`src/rtl/compare_tally_if.sv`:
```
// compare_tally_if: flag-triple input handshake plus summary-record output handshake.
interface compare_tally_if #(
  parameter int CW = 16
) ();
  logic          in_valid;
  logic          in_ready;
  logic          lt;
  logic          et;
  logic          gt;
  logic          flush;
  logic          out_valid;
  logic          out_ready;
  logic [CW-1:0] lt_cnt;
  logic [CW-1:0] et_cnt;
  logic [CW-1:0] gt_cnt;
  logic [CW-1:0] err_cnt;
  logic [CW-1:0] n_samples;
  logic [1:0]    verdict;

  // Producer of flag triples and consumer of summaries.
  modport master (
    output in_valid, lt, et, gt, flush, out_ready,
    input  in_ready, out_valid, lt_cnt, et_cnt, gt_cnt, err_cnt, n_samples, verdict
  );

  // The tally block itself.
  modport slave (
    input  in_valid, lt, et, gt, flush, out_ready,
    output in_ready, out_valid, lt_cnt, et_cnt, gt_cnt, err_cnt, n_samples, verdict
  );
endinterface

```
`src/rtl/compare_tally.sv`:
```
// compare_tally: counts comparator lt/et/gt outcomes over a window of samples
// and presents a held summary record (counts, malformed count, verdict).
module compare_tally #(
  parameter int WINDOW = 16,
  parameter int CW     = 16
) (
  input  logic           clk_i,
  input  logic           rst_i,
  compare_tally_if.slave cmp_if
);

  typedef enum logic [0:0] {
    ACCUM  = 1'b0,
    REPORT = 1'b1
  } state_t;

  localparam logic [CW-1:0] CNT_MAX  = {CW{1'b1}};
  localparam logic [CW-1:0] CNT_ZERO = {CW{1'b0}};
  localparam logic [CW-1:0] CNT_ONE  = CW'(1'b1);
  localparam logic [CW-1:0] CNT_WIN  = CW'(WINDOW);

  // Saturating increment: a counter parked at all-ones stays there.
  function automatic logic [CW-1:0] sat_inc(input logic [CW-1:0] v, input logic en);
    if (en && (v != CNT_MAX)) begin
      return v + CNT_ONE;
    end else begin
      return v;
    end
  endfunction

  // Dominant outcome: only a strict maximum wins; ties and all-zero give 00.
  function automatic logic [1:0] verdict_of(input logic [CW-1:0] a_lt,
                                            input logic [CW-1:0] a_et,
                                            input logic [CW-1:0] a_gt);
    if ((a_lt > a_et) && (a_lt > a_gt)) begin
      return 2'b01;
    end else if ((a_et > a_lt) && (a_et > a_gt)) begin
      return 2'b10;
    end else if ((a_gt > a_lt) && (a_gt > a_et)) begin
      return 2'b11;
    end else begin
      return 2'b00;
    end
  endfunction

  state_t        state_q, state_d;
  logic [CW-1:0] lt_q, et_q, gt_q, err_q, n_q;
  logic [CW-1:0] lt_d, et_d, gt_d, err_d, n_d;
  logic [CW-1:0] lt_inc_s, et_inc_s, gt_inc_s, err_inc_s, n_inc_s;
  logic          accept_s, report_s;
  logic          is_lt_s, is_et_s, is_gt_s, is_err_s;

  logic          out_valid_q;
  logic [CW-1:0] lt_cnt_q, et_cnt_q, gt_cnt_q, err_cnt_q, n_samples_q;
  logic [1:0]    verdict_q;

  // Reset forces in_ready low even before the state register settles.
  assign cmp_if.in_ready  = (state_q == ACCUM) && !rst_i;
  assign accept_s         = cmp_if.in_valid && cmp_if.in_ready;

  assign cmp_if.out_valid = out_valid_q;
  assign cmp_if.lt_cnt    = lt_cnt_q;
  assign cmp_if.et_cnt    = et_cnt_q;
  assign cmp_if.gt_cnt    = gt_cnt_q;
  assign cmp_if.err_cnt   = err_cnt_q;
  assign cmp_if.n_samples = n_samples_q;
  assign cmp_if.verdict   = verdict_q;

  // Classify the incoming triple: one-hot selects an outcome, anything else is a fault.
  always_comb begin
    is_lt_s  = 1'b0;
    is_et_s  = 1'b0;
    is_gt_s  = 1'b0;
    is_err_s = 1'b0;
    case ({cmp_if.lt, cmp_if.et, cmp_if.gt})
      3'b100:  is_lt_s  = 1'b1;
      3'b010:  is_et_s  = 1'b1;
      3'b001:  is_gt_s  = 1'b1;
      default: is_err_s = 1'b1;
    endcase
  end

  // Post-update counts, window-close decision, and counter next state.
  always_comb begin
    lt_inc_s  = sat_inc(lt_q,  accept_s && is_lt_s);
    et_inc_s  = sat_inc(et_q,  accept_s && is_et_s);
    gt_inc_s  = sat_inc(gt_q,  accept_s && is_gt_s);
    err_inc_s = sat_inc(err_q, accept_s && is_err_s);
    n_inc_s   = sat_inc(n_q,   accept_s);
    report_s  = (state_q == ACCUM) &&
                ((accept_s && (n_inc_s == CNT_WIN)) || (cmp_if.flush && (n_inc_s != CNT_ZERO)));
    if (report_s) begin
      lt_d  = CNT_ZERO;
      et_d  = CNT_ZERO;
      gt_d  = CNT_ZERO;
      err_d = CNT_ZERO;
      n_d   = CNT_ZERO;
    end else begin
      lt_d  = lt_inc_s;
      et_d  = et_inc_s;
      gt_d  = gt_inc_s;
      err_d = err_inc_s;
      n_d   = n_inc_s;
    end
  end

  // Next-state logic: close the window into REPORT, leave on the output handshake.
  always_comb begin
    state_d = state_q;
    case (state_q)
      ACCUM: begin
        if (report_s) begin
          state_d = REPORT;
        end else begin
          state_d = ACCUM;
        end
      end
      REPORT: begin
        if (out_valid_q && cmp_if.out_ready) begin
          state_d = ACCUM;
        end else begin
          state_d = REPORT;
        end
      end
      default: state_d = ACCUM;
    endcase
  end

  // State and window counters.
  always_ff @(posedge clk_i) begin
    if (rst_i) begin
      state_q <= ACCUM;
      lt_q    <= CNT_ZERO;
      et_q    <= CNT_ZERO;
      gt_q    <= CNT_ZERO;
      err_q   <= CNT_ZERO;
      n_q     <= CNT_ZERO;
    end else begin
      state_q <= state_d;
      lt_q    <= lt_d;
      et_q    <= et_d;
      gt_q    <= gt_d;
      err_q   <= err_d;
      n_q     <= n_d;
    end
  end

  // Summary record: snapshot on window close, held until the downstream takes it.
  always_ff @(posedge clk_i) begin
    if (rst_i) begin
      out_valid_q <= 1'b0;
      lt_cnt_q    <= CNT_ZERO;
      et_cnt_q    <= CNT_ZERO;
      gt_cnt_q    <= CNT_ZERO;
      err_cnt_q   <= CNT_ZERO;
      n_samples_q <= CNT_ZERO;
      verdict_q   <= 2'b00;
    end else if (report_s) begin
      out_valid_q <= 1'b1;
      lt_cnt_q    <= lt_inc_s;
      et_cnt_q    <= et_inc_s;
      gt_cnt_q    <= gt_inc_s;
      err_cnt_q   <= err_inc_s;
      n_samples_q <= n_inc_s;
      verdict_q   <= verdict_of(lt_inc_s, et_inc_s, gt_inc_s);
    end else if (out_valid_q && cmp_if.out_ready) begin
      out_valid_q <= 1'b0;
    end else begin
      out_valid_q <= out_valid_q;
    end
  end

endmodule

```
`src/flat_wrapper.sv`:
```
// flat-port wrapper written by rule: the top's interface ports become plain ports
module compare_tally_flat 
#(
  parameter int WINDOW = 16,
  parameter int CW     = 16
)
  (clk_i, rst_i, cmp_if_in_valid, cmp_if_lt, cmp_if_et, cmp_if_gt, cmp_if_flush, cmp_if_out_ready, cmp_if_in_ready, cmp_if_out_valid, cmp_if_lt_cnt, cmp_if_et_cnt, cmp_if_gt_cnt, cmp_if_err_cnt, cmp_if_n_samples, cmp_if_verdict);
  compare_tally_if #(.CW(CW)) cmp_if_i ();
  input  logic clk_i;
  input  logic rst_i;
  input wire logic [$bits(cmp_if_i.in_valid)-1:0] cmp_if_in_valid;
  input wire logic [$bits(cmp_if_i.lt)-1:0] cmp_if_lt;
  input wire logic [$bits(cmp_if_i.et)-1:0] cmp_if_et;
  input wire logic [$bits(cmp_if_i.gt)-1:0] cmp_if_gt;
  input wire logic [$bits(cmp_if_i.flush)-1:0] cmp_if_flush;
  input wire logic [$bits(cmp_if_i.out_ready)-1:0] cmp_if_out_ready;
  output wire logic [$bits(cmp_if_i.in_ready)-1:0] cmp_if_in_ready;
  output wire logic [$bits(cmp_if_i.out_valid)-1:0] cmp_if_out_valid;
  output wire logic [$bits(cmp_if_i.lt_cnt)-1:0] cmp_if_lt_cnt;
  output wire logic [$bits(cmp_if_i.et_cnt)-1:0] cmp_if_et_cnt;
  output wire logic [$bits(cmp_if_i.gt_cnt)-1:0] cmp_if_gt_cnt;
  output wire logic [$bits(cmp_if_i.err_cnt)-1:0] cmp_if_err_cnt;
  output wire logic [$bits(cmp_if_i.n_samples)-1:0] cmp_if_n_samples;
  output wire logic [$bits(cmp_if_i.verdict)-1:0] cmp_if_verdict;
  assign cmp_if_i.in_valid = cmp_if_in_valid;
  assign cmp_if_i.lt = cmp_if_lt;
  assign cmp_if_i.et = cmp_if_et;
  assign cmp_if_i.gt = cmp_if_gt;
  assign cmp_if_i.flush = cmp_if_flush;
  assign cmp_if_i.out_ready = cmp_if_out_ready;
  assign cmp_if_in_ready = cmp_if_i.in_ready;
  assign cmp_if_out_valid = cmp_if_i.out_valid;
  assign cmp_if_lt_cnt = cmp_if_i.lt_cnt;
  assign cmp_if_et_cnt = cmp_if_i.et_cnt;
  assign cmp_if_gt_cnt = cmp_if_i.gt_cnt;
  assign cmp_if_err_cnt = cmp_if_i.err_cnt;
  assign cmp_if_n_samples = cmp_if_i.n_samples;
  assign cmp_if_verdict = cmp_if_i.verdict;
  compare_tally #(.WINDOW(WINDOW), .CW(CW)) u_core (.clk_i(clk_i), .rst_i(rst_i), .cmp_if(cmp_if_i));
endmodule
```
`config.mk`:
```
export PLATFORM = ihp-sg13g2
export DESIGN_NAME = compare_tally_flat
export DESIGN_NICKNAME = d
export VERILOG_FILES = /design/src/rtl/compare_tally_if.sv /design/src/rtl/compare_tally.sv /design/src/flat_wrapper.sv
export SDC_FILE = /design/constraint.sdc
export NUM_CORES = 1
export LEC_CHECK = 0
export BUFFER_PORTS_ARGS = -buffer_cell sg13g2_buf_2
export CORE_ASPECT_RATIO = 0.6
export CORE_MARGIN = 20
export CORE_UTILIZATION = 45
export DETAILED_ROUTE_END_ITERATION = 10
export GPL_ROUTABILITY_DRIVEN = 1
export PLACE_DENSITY = 0.72
export SYNTH_ARGS = -nofsm -noshare
export SYNTH_HDL_FRONTEND = slang
export SYNTH_SLANG_ARGS = --single-unit
```
`constraint.sdc`:
```
create_clock -name clk_i -period 2.3 [get_ports clk_i]
set_input_delay 0.46 -clock clk_i [delete_from_list [all_inputs] [get_ports clk_i]]
set_output_delay 0.46 -clock clk_i [all_outputs]
set_load 0.02 [all_outputs]
```
`ihp-sg13g2_excerpts/config.mk`:
```
# From ihp-sg13g2/config.mk (excerpt)
# The design's config.mk overrides what is set with ?=.
export DONT_USE_CELLS += \
sg13g2_lgcp_1 \
sg13g2_sighold \
sg13g2_slgcp_1 \
sg13g2_dfrbp_2
export IO_PLACER_V ?= Metal2
export IO_PLACER_H ?= Metal3
export MIN_ROUTING_LAYER    ?= Metal2
export MAX_ROUTING_LAYER    ?= Metal5
```
`ihp-sg13g2_excerpts/tech.lef`:
```
# From ihp-sg13g2/lef/sg13g2_tech.lef (excerpt)
LAYER Metal1
  TYPE ROUTING ;
  DIRECTION HORIZONTAL ;
  PITCH 0.42 ;
  WIDTH 0.16 ;
END Metal1
LAYER Metal2
  TYPE ROUTING ;
  DIRECTION VERTICAL ;
  PITCH 0.48 ;
  WIDTH 0.20 ;
END Metal2
LAYER Metal3
  TYPE ROUTING ;
  DIRECTION HORIZONTAL ;
  PITCH 0.42 ;
  WIDTH 0.20 ;
END Metal3
LAYER Metal4
  TYPE ROUTING ;
  DIRECTION VERTICAL ;
  PITCH 0.48 ;
  WIDTH 0.20 ;
END Metal4
LAYER Metal5
  TYPE ROUTING ;
  DIRECTION HORIZONTAL ;
  PITCH 0.42 ;
  WIDTH 0.20 ;
END Metal5
# From ihp-sg13g2/lef/sg13g2_stdcell.lef (excerpt)
SITE CoreSite
  CLASS CORE ;
  SIZE 0.48 BY 3.78 ;
END CoreSite
```
`ihp-sg13g2_excerpts/setRC.tcl`:
```
# From ihp-sg13g2/setRC.tcl (excerpt)
# Resistance in kohm and capacitance in pF, per um of wire. Final timing uses extracted values instead.
set_layer_rc -layer Metal2 -resistance 2.53519E-03 -capacitance 1.69121E-04
set_layer_rc -layer Metal3 -resistance 1.54329E-03 -capacitance 1.82832E-04
set_layer_rc -layer Metal4 -resistance 6.31424E-04 -capacitance 1.66454E-04
set_layer_rc -layer Metal5 -resistance 6.84051E-04 -capacitance 8.57431E-05
set_wire_rc -signal -resistance 2.07259E-03 -capacitance 1.73072E-04
set_wire_rc -clock -resistance 2.48603E-03 -capacitance 1.44812E-04
```
`ihp-sg13g2_excerpts/cells.lib`:
```
/* Parts of the Liberty data used for synthesis and timing (excerpt, values as in the source). It
   holds, for a selection of cell families, the type with the most instances after synthesis. It
   also covers part of the worst setup path after synthesis. Delay tables are given for some arcs of
   that path. Where several tables fit an arc's edges, the slowest sets its delay; tables that set
   no delay on this path are left out. Other cells, attributes and tables are omitted. */
/* ihp-sg13g2/lib/sg13g2_stdcell_typ_1p20V_25C.lib */
library (sg13g2_stdcell_typ_1p20V_25C) {
  delay_model : table_lookup;
  capacitive_load_unit (1,pf);
  leakage_power_unit : "1pW";
  time_unit : "1ns";
  voltage_unit : "1V";
  nom_temperature : 25;
  nom_voltage : 1.2;
  operating_conditions (sg13g2_stdcell_typ_1p20V_25C) {
    process : 1;
    temperature : 25;
    voltage : 1.2;
  }
  lu_table_template (TIMING_DELAY_7x7ds1) {
    variable_1 : input_net_transition;
    variable_2 : total_output_net_capacitance;
  }
  cell (sg13g2_a221oi_1) {
    area : 14.5152;
    pin (Y) {
      direction : "output";
      function : "!((A1*A2)+(B1*B2)+C1)";
      timing () {
        related_pin : "B2";
        timing_sense : negative_unate;
        timing_type : combinational;
        when : "(A1 * !A2 * B1 * !C1)";
        cell_fall (TIMING_DELAY_7x7ds1) {
          index_1 ("0.0186, 0.0966, 0.174, 0.3294, 0.6408, 1.263, 2.5074");
          index_2 ("0.001, 0.0234, 0.039, 0.0648, 0.108, 0.18, 0.3");
          values ( \
            "0.0498867, 0.144557, 0.208951, 0.315094, 0.492748, 0.787983, 1.27972", \
            "0.0800068, 0.18212, 0.247017, 0.353326, 0.530963, 0.826473, 1.31815", \
            "0.100425, 0.214726, 0.282057, 0.389489, 0.567224, 0.862767, 1.35506", \
            "0.129374, 0.268733, 0.343758, 0.457696, 0.638548, 0.934714, 1.42675", \
            "0.1694, 0.353987, 0.444873, 0.575019, 0.771857, 1.07811, 1.5724", \
            "0.220905, 0.479876, 0.597688, 0.762222, 0.994104, 1.3355, 1.85523", \
            "0.286116, 0.650508, 0.818112, 1.03769, 1.33628, 1.75066, 2.34459" \
          );
        }
      }
    }
    pin (A1) {
      direction : "input";
      capacitance : 0.00296655;
      rise_capacitance : 0.00294125;
      fall_capacitance : 0.00299185;
    }
    pin (A2) {
      direction : "input";
      capacitance : 0.00300247;
      rise_capacitance : 0.00305076;
      fall_capacitance : 0.00295419;
    }
    pin (B1) {
      direction : "input";
      capacitance : 0.00292453;
      rise_capacitance : 0.00291621;
      fall_capacitance : 0.00293285;
    }
    pin (B2) {
      direction : "input";
      capacitance : 0.00302059;
      rise_capacitance : 0.00308525;
      fall_capacitance : 0.00295594;
    }
    pin (C1) {
      direction : "input";
      capacitance : 0.0028559;
      rise_capacitance : 0.00293337;
      fall_capacitance : 0.00277843;
    }
  }
  cell (sg13g2_and2_1) {
    area : 9.072;
    pin (X) {
      direction : "output";
      function : "(A*B)";
      timing () {
        related_pin : "B";
        timing_sense : positive_unate;
        timing_type : combinational;
        cell_rise (TIMING_DELAY_7x7ds1) {
          index_1 ("0.0186, 0.0966, 0.174, 0.3294, 0.6408, 1.263, 2.5074");
          index_2 ("0.001, 0.0234, 0.039, 0.0648, 0.108, 0.18, 0.3");
          values ( \
            "0.0708644, 0.139707, 0.183297, 0.254913, 0.374553, 0.573992, 0.906072", \
            "0.101782, 0.171414, 0.21506, 0.286705, 0.406499, 0.60576, 0.938076", \
            "0.12286, 0.19369, 0.237393, 0.309169, 0.428788, 0.628273, 0.960245", \
            "0.153264, 0.226618, 0.270243, 0.341977, 0.461873, 0.661303, 0.993491", \
            "0.194895, 0.275986, 0.319144, 0.390797, 0.510158, 0.709518, 1.04161", \
            "0.249501, 0.343695, 0.388548, 0.460117, 0.57928, 0.778562, 1.11102", \
            "0.321032, 0.436225, 0.485923, 0.559083, 0.679413, 0.879465, 1.2122" \
          );
        }
      }
    }
    pin (A) {
      direction : "input";
      capacitance : 0.00254256;
      rise_capacitance : 0.00254437;
      fall_capacitance : 0.00254074;
    }
    pin (B) {
      direction : "input";
      capacitance : 0.00253612;
      rise_capacitance : 0.0025895;
      fall_capacitance : 0.00248274;
    }
  }
  cell (sg13g2_dfrbpq_1) {
    area : 48.9888;
    cell_leakage_power : 510.516;
    pin (Q) {
      direction : "output";
      function : "IQ";
    }
    pin (CLK) {
      direction : "input";
      capacitance : 0.00276968;
      rise_capacitance : 0.00296935;
      fall_capacitance : 0.00253673;
    }
    pin (D) {
      direction : "input";
      capacitance : 0.00141962;
      rise_capacitance : 0.00140953;
      fall_capacitance : 0.00142972;
    }
    pin (RESET_B) {
      direction : "input";
      capacitance : 0.00508666;
      rise_capacitance : 0.00509659;
      fall_capacitance : 0.00507838;
    }
    ff (IQ,IQN) {
      clear : "RESET_B'";
      clocked_on : "CLK";
      next_state : "D";
    }
  }
  cell (sg13g2_nand2_1) {
    area : 7.2576;
    cell_leakage_power : 81.2456;
    pin (Y) {
      direction : "output";
      function : "!(A*B)";
    }
    pin (A) {
      direction : "input";
      capacitance : 0.00288593;
      rise_capacitance : 0.00292764;
      fall_capacitance : 0.00284422;
    }
    pin (B) {
      direction : "input";
      capacitance : 0.00297812;
      rise_capacitance : 0.00309603;
      fall_capacitance : 0.0028602;
    }
  }
  cell (sg13g2_nor2_1) {
    area : 7.2576;
    cell_leakage_power : 82.9235;
    pin (Y) {
      direction : "output";
      function : "!(A+B)";
    }
    pin (A) {
      direction : "input";
      capacitance : 0.00304068;
      rise_capacitance : 0.00301218;
      fall_capacitance : 0.00306918;
    }
    pin (B) {
      direction : "input";
      capacitance : 0.00291906;
      rise_capacitance : 0.00299277;
      fall_capacitance : 0.00284534;
    }
  }
  cell (sg13g2_nor3_2) {
    area : 16.3296;
    pin (Y) {
      direction : "output";
      function : "!(A+B+C)";
      timing () {
        related_pin : "B";
        timing_sense : negative_unate;
        timing_type : combinational;
        cell_fall (TIMING_DELAY_7x7ds1) {
          index_1 ("0.0186, 0.0966, 0.174, 0.3294, 0.6408, 1.263, 2.5074");
          index_2 ("0.001, 0.0468, 0.078, 0.1296, 0.216, 0.36, 0.6");
          values ( \
            "0.0259962, 0.0790378, 0.113762, 0.17102, 0.266748, 0.426286, 0.691721", \
            "0.0530125, 0.125909, 0.163097, 0.221231, 0.31699, 0.476251, 0.741871", \
            "0.0680966, 0.161696, 0.204908, 0.267986, 0.366034, 0.525532, 0.790942", \
            "0.0881933, 0.215769, 0.270692, 0.346734, 0.456017, 0.622074, 0.888127", \
            "0.114491, 0.29494, 0.369911, 0.469664, 0.605966, 0.797728, 1.08146", \
            "0.145572, 0.404709, 0.511301, 0.648765, 0.833928, 1.07817, 1.41653", \
            "0.178473, 0.542892, 0.699736, 0.90064, 1.15677, 1.49532, 1.93762" \
          );
        }
      }
    }
    pin (A) {
      direction : "input";
      capacitance : 0.00575969;
      rise_capacitance : 0.00569391;
      fall_capacitance : 0.00582547;
    }
    pin (B) {
      direction : "input";
      capacitance : 0.0057518;
      rise_capacitance : 0.00575015;
      fall_capacitance : 0.00575344;
    }
    pin (C) {
      direction : "input";
      capacitance : 0.00557185;
      rise_capacitance : 0.00574315;
      fall_capacitance : 0.00540054;
    }
  }
  cell (sg13g2_o21ai_1) {
    area : 9.072;
    cell_leakage_power : 126.64;
    pin (Y) {
      direction : "output";
      function : "!((A1+A2)*B1)";
    }
    pin (A1) {
      direction : "input";
      capacitance : 0.00337155;
      rise_capacitance : 0.00346418;
      fall_capacitance : 0.00327892;
    }
    pin (A2) {
      direction : "input";
      capacitance : 0.0033406;
      rise_capacitance : 0.00352754;
      fall_capacitance : 0.00315366;
    }
    pin (B1) {
      direction : "input";
      capacitance : 0.00320963;
      rise_capacitance : 0.00329962;
      fall_capacitance : 0.00311964;
    }
  }
}
```
# Word-level counts from Yosys, hierarchy flattened
# Cells that the tools add are included.
dict set report classes {
  muxes 17
  bitwise 1
  n_eq_ne 9
  n_addsub 5
  reduce_logical 24
  magnitude_cmp 6
}
# op n
set ops {}
lappend ops {{> comparator 16 bit} 6}
lappend ops {{adder 16 x 1 -> 16 bit (second input constant)} 5}
lappend ops {{two-way mux 16 bit} 5}
lappend ops {{!= test 16 bit (second input constant)} 5}
lappend ops {{logical AND 1 bit} 18}
lappend ops {{equality test 16 x 5 -> 1 bit (second input constant)} 1}
lappend ops {{nonzero test 16 bit} 1}
lappend ops {{two-way mux 1 bit} 8}
lappend ops {{two-way mux 2 bit} 3}
lappend ops {{equality test 3 x 1 -> 1 bit (second input constant)} 1}
lappend ops {{equality test 3 x 2 -> 1 bit (second input constant)} 1}
lappend ops {{equality test 3 bit (second input constant)} 1}
lappend ops {{OR reduction 3 bit} 1}
lappend ops {{case mux 1 bit (2 select lines)} 1}
lappend ops {{nonzero test 2 bit} 1}
lappend ops {{OR reduction 2 bit} 1}
lappend ops {{zero test 1 bit} 1}
lappend ops {{logical OR 1 bit} 1}
lappend ops {{inverter 1 bit} 1}
dict set report word_totals {
  regBits 164
  out_inout_bits 84
  wordCells 75
}

# Depth between registers and ports, before layout
dict set report logic_depth {
  depth_word 11
  mapped_depth 19
  mapped_depth_nobuf 13
}

# Worst setup path after synthesis
# No wires, ideal clock.
dict set report synth_timing {
  kind {input-to-reg}
  start {input port rst_i}
  end {register u_core.verdict_q[1] (netlist: u_core.cmp_if.verdict[1])}
  slack_ps -190
  setup_ps 135
  t_arrival_ps 2355
  required_ps 2165
  stages 18
  cell_sequence {buf_8 or2_1 buf_8 inv_8 buf_16 and4_1 buf_8 buf_4 and4_1 xnor2_1 xnor2_1 nor4_1 nand4_1 nor4_1 nor3_2 nand4_1 and2_1 a221oi_1}
}
dict set report synth_between {
  elab_chain_cells 11
}
# element line
set synth_rtl {}
lappend synth_rtl {{start: declaration} flat_wrapper.sv:10} ;# input logic rst_i;
lappend synth_rtl {{zero test 1 bit *} compare_tally.sv:58} ;# assign cmp_if.in_ready = (state_q == ACCUM) && !rst_i;
lappend synth_rtl {{logical AND 1 bit *} compare_tally.sv:58}
lappend synth_rtl {{named net cmp_if_in_ready} flat_wrapper.sv:17} ;# output wire logic [$bits(cmp_if_i.in_ready)-1:0] cmp_if_in_ready;
lappend synth_rtl {{logical AND 1 bit *} compare_tally.sv:59} ;# assign accept_s = cmp_if.in_valid && cmp_if.in_ready;
lappend synth_rtl {{logical AND 1 bit, on equally long branches} {compare_tally.sv:87, compare_tally.sv:85, compare_tally.sv:86}}
lappend synth_rtl {{logical AND 1 bit} compare_tally.sv:24} ;# if (en && (v != CNT_MAX)) begin
lappend synth_rtl {{two-way mux 16 bit} compare_tally.sv:24}
lappend synth_rtl {{> comparator 16 bit} compare_tally.sv:39} ;# end else if ((a_gt > a_lt) && (a_gt > a_et)) begin
lappend synth_rtl {{logical AND 1 bit} compare_tally.sv:39}
lappend synth_rtl {{two-way mux 2 bit} compare_tally.sv:39}
lappend synth_rtl {{two-way mux 2 bit} compare_tally.sv:37} ;# end else if ((a_et > a_lt) && (a_et > a_gt)) begin
lappend synth_rtl {{two-way mux 2 bit} compare_tally.sv:35} ;# if ((a_lt > a_et) && (a_lt > a_gt)) begin
lappend synth_rtl {{end signal: assignment} compare_tally.sv:165} ;# verdict_q <= verdict_of(lt_inc_s, et_inc_s, gt_inc_s);
lappend synth_rtl {{end: declaration} compare_tally.sv:55} ;# logic [1:0] verdict_q;
# Mark *: on every way through the listed nets, which the timed path passes. The rest lies on a longest branch.
# A chain may end at the register's enable or synchronous reset.

# Worst setup path in the final report
dict set report layout_timing {
  start {register u_core.state_q}
  end {register u_core.verdict_q[0] (netlist: u_core.cmp_if.verdict[0])}
}
dict set report layout_between {
  elab_chain_cells 11
}
# element line
set layout_rtl {}
lappend layout_rtl {{start: declaration} compare_tally.sv:46} ;# state_t state_q, state_d;
lappend layout_rtl {{start signal: assignment} compare_tally.sv:139} ;# state_q <= state_d;
lappend layout_rtl {{inverter 1 bit *} {compare_tally.sv:58, compare_tally.sv:90}}
lappend layout_rtl {{logical AND 1 bit} compare_tally.sv:58}
lappend layout_rtl {{logical AND 1 bit} compare_tally.sv:59}
lappend layout_rtl {{logical AND 1 bit, on equally long branches} {compare_tally.sv:87, compare_tally.sv:85, compare_tally.sv:86}}
lappend layout_rtl {{logical AND 1 bit} compare_tally.sv:24}
lappend layout_rtl {{two-way mux 16 bit} compare_tally.sv:24}
lappend layout_rtl {{> comparator 16 bit} compare_tally.sv:39}
lappend layout_rtl {{logical AND 1 bit} compare_tally.sv:39}
lappend layout_rtl {{two-way mux 2 bit} compare_tally.sv:39}
lappend layout_rtl {{two-way mux 2 bit} compare_tally.sv:37}
lappend layout_rtl {{two-way mux 2 bit} compare_tally.sv:35}
# Mark *: on every way between the ends. The rest lies on a longest branch, timed or not.

# Use of the excerpt's cells after synthesis
# lib_cell n area_um2
set synth_cell_usage {}
lappend synth_cell_usage {nor2_1 183 1328.1}
lappend synth_cell_usage {dfrbpq_1 164 8034.2}
lappend synth_cell_usage {nand2_1 127 921.7}
lappend synth_cell_usage {o21ai_1 70 635.0}
lappend synth_cell_usage {and2_1 52 471.7}
lappend synth_cell_usage {a221oi_1 22 319.3}
lappend synth_cell_usage {nor3_2 4 65.3}
lappend synth_cell_usage {{other types (32)} 583 6418.7}
lappend synth_cell_usage {total 1205 18194.2}

# Slew, load and delay along the worst setup path after synthesis
# No wires, ideal clock.
dict set report synth_launch {
  kind {input-to-reg}
  port_arrival_ns 0.4600
}
# lib_cell arc edge_in_out in_slew_ns fanout load_cap_pF cell_delay_ns
set synth_arcs {}
lappend synth_arcs {buf_8 A->X fall->fall 0.0000 7 0.0211 0.0612}
lappend synth_arcs {or2_1 A->X fall->fall 0.0229 1 0.0084 0.1158}
lappend synth_arcs {buf_8 A->X fall->fall 0.0439 8 0.0517 0.0930}
lappend synth_arcs {inv_8 A->Y fall->rise 0.0354 2 0.0205 0.0271}
lappend synth_arcs {buf_16 A->X rise->rise 0.0212 10 0.0457 0.0661}
lappend synth_arcs {and4_1 C->X rise->rise 0.0254 1 0.0087 0.1668}
lappend synth_arcs {buf_8 A->X rise->rise 0.0607 7 0.0209 0.0841}
lappend synth_arcs {buf_4 A->X rise->rise 0.0259 10 0.0279 0.0968}
lappend synth_arcs {and4_1 C->X rise->rise 0.0449 2 0.0082 0.1719}
lappend synth_arcs {xnor2_1 B->Y rise->fall 0.0606 3 0.0106 0.0990}
lappend synth_arcs {xnor2_1 B->Y fall->fall 0.0919 1 0.0030 0.1105}
lappend synth_arcs {nor4_1 A->Y fall->rise 0.0425 1 0.0031 0.1491}
lappend synth_arcs {nand4_1 C->Y rise->fall 0.1188 3 0.0088 0.1747}
lappend synth_arcs {nor4_1 A->Y fall->rise 0.1384 1 0.0058 0.2073}
lappend synth_arcs {nor3_2 B->Y rise->fall 0.1625 2 0.0057 0.0752}
lappend synth_arcs {nand4_1 D->Y fall->rise 0.0476 1 0.0026 0.0516}
lappend synth_arcs {and2_1 B->X rise->rise 0.0484 1 0.0031 0.0891}
lappend synth_arcs {a221oi_1 B2->Y rise->fall 0.0286 1 0.0014 0.0556}
dict set report synth_path_end {
  t_arrival_ns 2.3548
  required_ns 2.1646
  slack_ns -0.1902
}

==> results.tsv <==
metric	value	unit
synth_top_cell_by_area	dfrbpq_1	
root_buffer	buf_8	
tightestPinTransition	0.3070	ns
synth_compound_area_frac	0.1061	
cts_tree	built	
max-vdd-ir-drop	5047	uV
vias	10678	
clock_path_buffers	3	
pre_cts_ws	-0.6665	ns
place_congestion	0.5997	
setup_viol	58	
muxShareOfSynthArea	0.01197	
final_layout_size_suffix_gt1_frac	0.2707	
register_area	8041	um2
clock_latency	0.39	ns
fin_cells	1851	
multi_input_comb_area	9878	um2
ys_top_cells_by_count	nor2_1 (183), dfrbpq_1 (164), nand2_1 (127), o21ai_1 (70), a21oi_1 (66)	
wl_per_cell	27.94	um
n_antenna_cell	0	
synth_top_area_share	0.4416	
synth_cells	1205	
period_minus_slack	2.446	ns
wl_metal4	2158	um
drv_slew	0	
ys_ff_latch	164	
syn_area	18190	um2
drt-metal2-wl	23080	um
wl_metal3	26000	um
worstPathCellList	or2_2, inv_8, buf_8, and4_2, buf_8, nand4_1, o21ai_1, buf_2, xor2_1, nand4_1, buf_4, nor4_2, buf_2, nand2b_1, o21ai_1, nor2_2, nand3b_1, nand3_1	
synthFlopType	dfrbpq_1	
power	7.932	mW
cellPowerDensity	295.7	nW/um2
tns	-1.270	ns
critPathTopFamily	simple AND/OR/NAND/NOR gates	
synth_comb_area_leader	simple AND/OR/NAND/NOR gates	
start_kind	register	
top_layer	Metal5	
max_freq	0.4088	GHz
slowest_stage	and4_2	
synth_cell_types	39	
finish.utilization	0.6845	
syn2layout_area_growth	47.44	%
min_period_over_period	1.064	
end_kind	register	
timing.final.hold_violations	0	
antenna_left	0	
drtPass1Iterations	6	
first_global_vias	10524	
die_w	299.6	um
holdCritPathClass	register to register	
p_leak	986.5	nW
fill_cells	1858	
cp.buffers_inverters	6	
rsz0062_at_grt	true	
wl	51720	um
timing.max_cap.violations	0	
htreeDepth	5	
stdcell_area	26830	um2
grt_max_degree	17	
setup_slack	-0.1462	ns
synth_xor_area_frac	0.07180	
drv_fanout	1	
placed_area	22420	um2
crit_fanout	7	
cp.arrival	2.71	ns
timing.slew.headroom	0.8776	
crit_required	2.56	ns
coreArea	39190	um2
design.die.area	58650	um2
grt_pass1_wl	73110	um
violations	fanout limit, setup timing	
antenna_found_initial	0	
outcome	complete, but fails checks	
clock_skew	0.01495	ns
ys_warn_count	1	
cts.clk_slew.worst_paths	0.03	ns
overflow	0	
crit_type	register to register	
rrSetupSlack	-0.15	ns
place_hpwl	39460	um
tapCellCount	0	
syn_avg_cell_area	15.10	um2
final_nets	1857	
numCtsBuffers	49	
dpl.cell_count	1724	
cpPeakStageDelay	0.22	ns
clock_sinks	164	
viasPerCell	5.769	
hold_ws	0.2975	ns
placementRows	40	
ys_seq_area_frac	0.4416	
yosys.area_share.simple	0.3043	
drt_iter0_drc	689	
gr-usage-all-layers	0.1084	
yosys-top-cells-area	dfrbpq_1 (44%), nor2_1 (7.3%), nand2_1 (5.1%)	
post-route-drc-count	0	
yosysMostFrequentCell	nor2_1	
start_util	0.4643	
num_io_pins	92	
fp.dieH	195.8	um
io_buffers	91	
tightest hold or removal path, stage by stage (launching register included):
cell      delay [ns]
dfrbpq_1        0.17
nand2_1         0.03
a21oi_1         0.05
cells in the final DEF (no fill, tap or decap), drive strengths merged:
master / count
or3: 1
nand2b: 24
xor2: 27
nand2: 128
and3: 14
or2: 11
buf: 580
a221oi: 22
nor2: 185
nor2b: 22
dfrbpq: 164
o21ai: 70
xnor2: 63
or4: 9
nand3b: 3
a21o: 14
nor4: 29
nand3: 33
nand4: 37
a21oi: 67
mux2: 12
tiehi: 164
and4: 24
inv: 33
and2: 52
nor3: 46
a22oi: 17
layout make-up:
class / count / share of cell area
flip-flops and latches: 164 / 0.2998
multi-input cells: 910 / 0.3682
clock inverters: 4 / 0.0008116
clock buffers: 49 / 0.05607
inverters: 29 / 0.006358
repair buffers: 531 / 0.2244
tie cells: 164 / 0.04437
report_power, final:
group,switching (mW),internal [mW],total [mW]
registers,0.0371,3.98,4.02
clock network,0.993,2.07,3.06
logic,0.406,0.444,0.850
path summary, 6_finish.rpt:
check / from / to / cells after the start
worst max-delay path: u_core.state_q$_SDFF_PP0_ / u_core.cmp_if.verdict[0]$_SDFFE_PP0P_ / 18
worst min-delay path: u_core.cmp_if.gt_cnt[3]$_SDFFE_PP0P_ / u_core.cmp_if.gt_cnt[3]$_SDFFE_PP0P_ / 2
worst max register to register: u_core.state_q$_SDFF_PP0_ / u_core.cmp_if.verdict[0]$_SDFFE_PP0P_ / 18
worst min register to register: u_core.cmp_if.gt_cnt[3]$_SDFFE_PP0P_ / u_core.cmp_if.gt_cnt[3]$_SDFFE_PP0P_ / 2
timing repair:
action | CTS | global route
resized for setup | 17 | 303
setup endpoints to repair | 33 | 159
pin swaps | 24 | 81
setup buffers | 31 | 46
hold buffers | 0 | 0
sequential cells by signal, indices dropped and copies added (netlist names):
name,count
u_core.cmp_if.verdict,2
u_core.cmp_if.et_cnt,16
u_core.gt_q,16
u_core.cmp_if.lt_cnt,16
u_core.cmp_if.gt_cnt,16
u_core.state_q,1
u_core.lt_q,16
u_core.cmp_if.out_valid,1
u_core.n_q,16
u_core.cmp_if.n_samples,16
u_core.et_q,16
u_core.cmp_if.err_cnt,16
u_core.err_q,16
cell families after synthesis:
kind of cell | count (synthesis)
xor gates and xnor gates | 90
other | 1
muxes | 12
and+or+nand+nor | 618
buffers and inverters | 130
AOI/OAI and AO/OA | 190
DFF | 164
per-layer routing:
metal / vias to the layer above / track usage
Metal2: 4801 / 0.2224
Metal1: 5386 / -
Metal4: 37 / 0.001096
Metal5: - / 0
Metal3: 454 / 0.2102
Note: power is estimated with default switching activity, not from simulation.
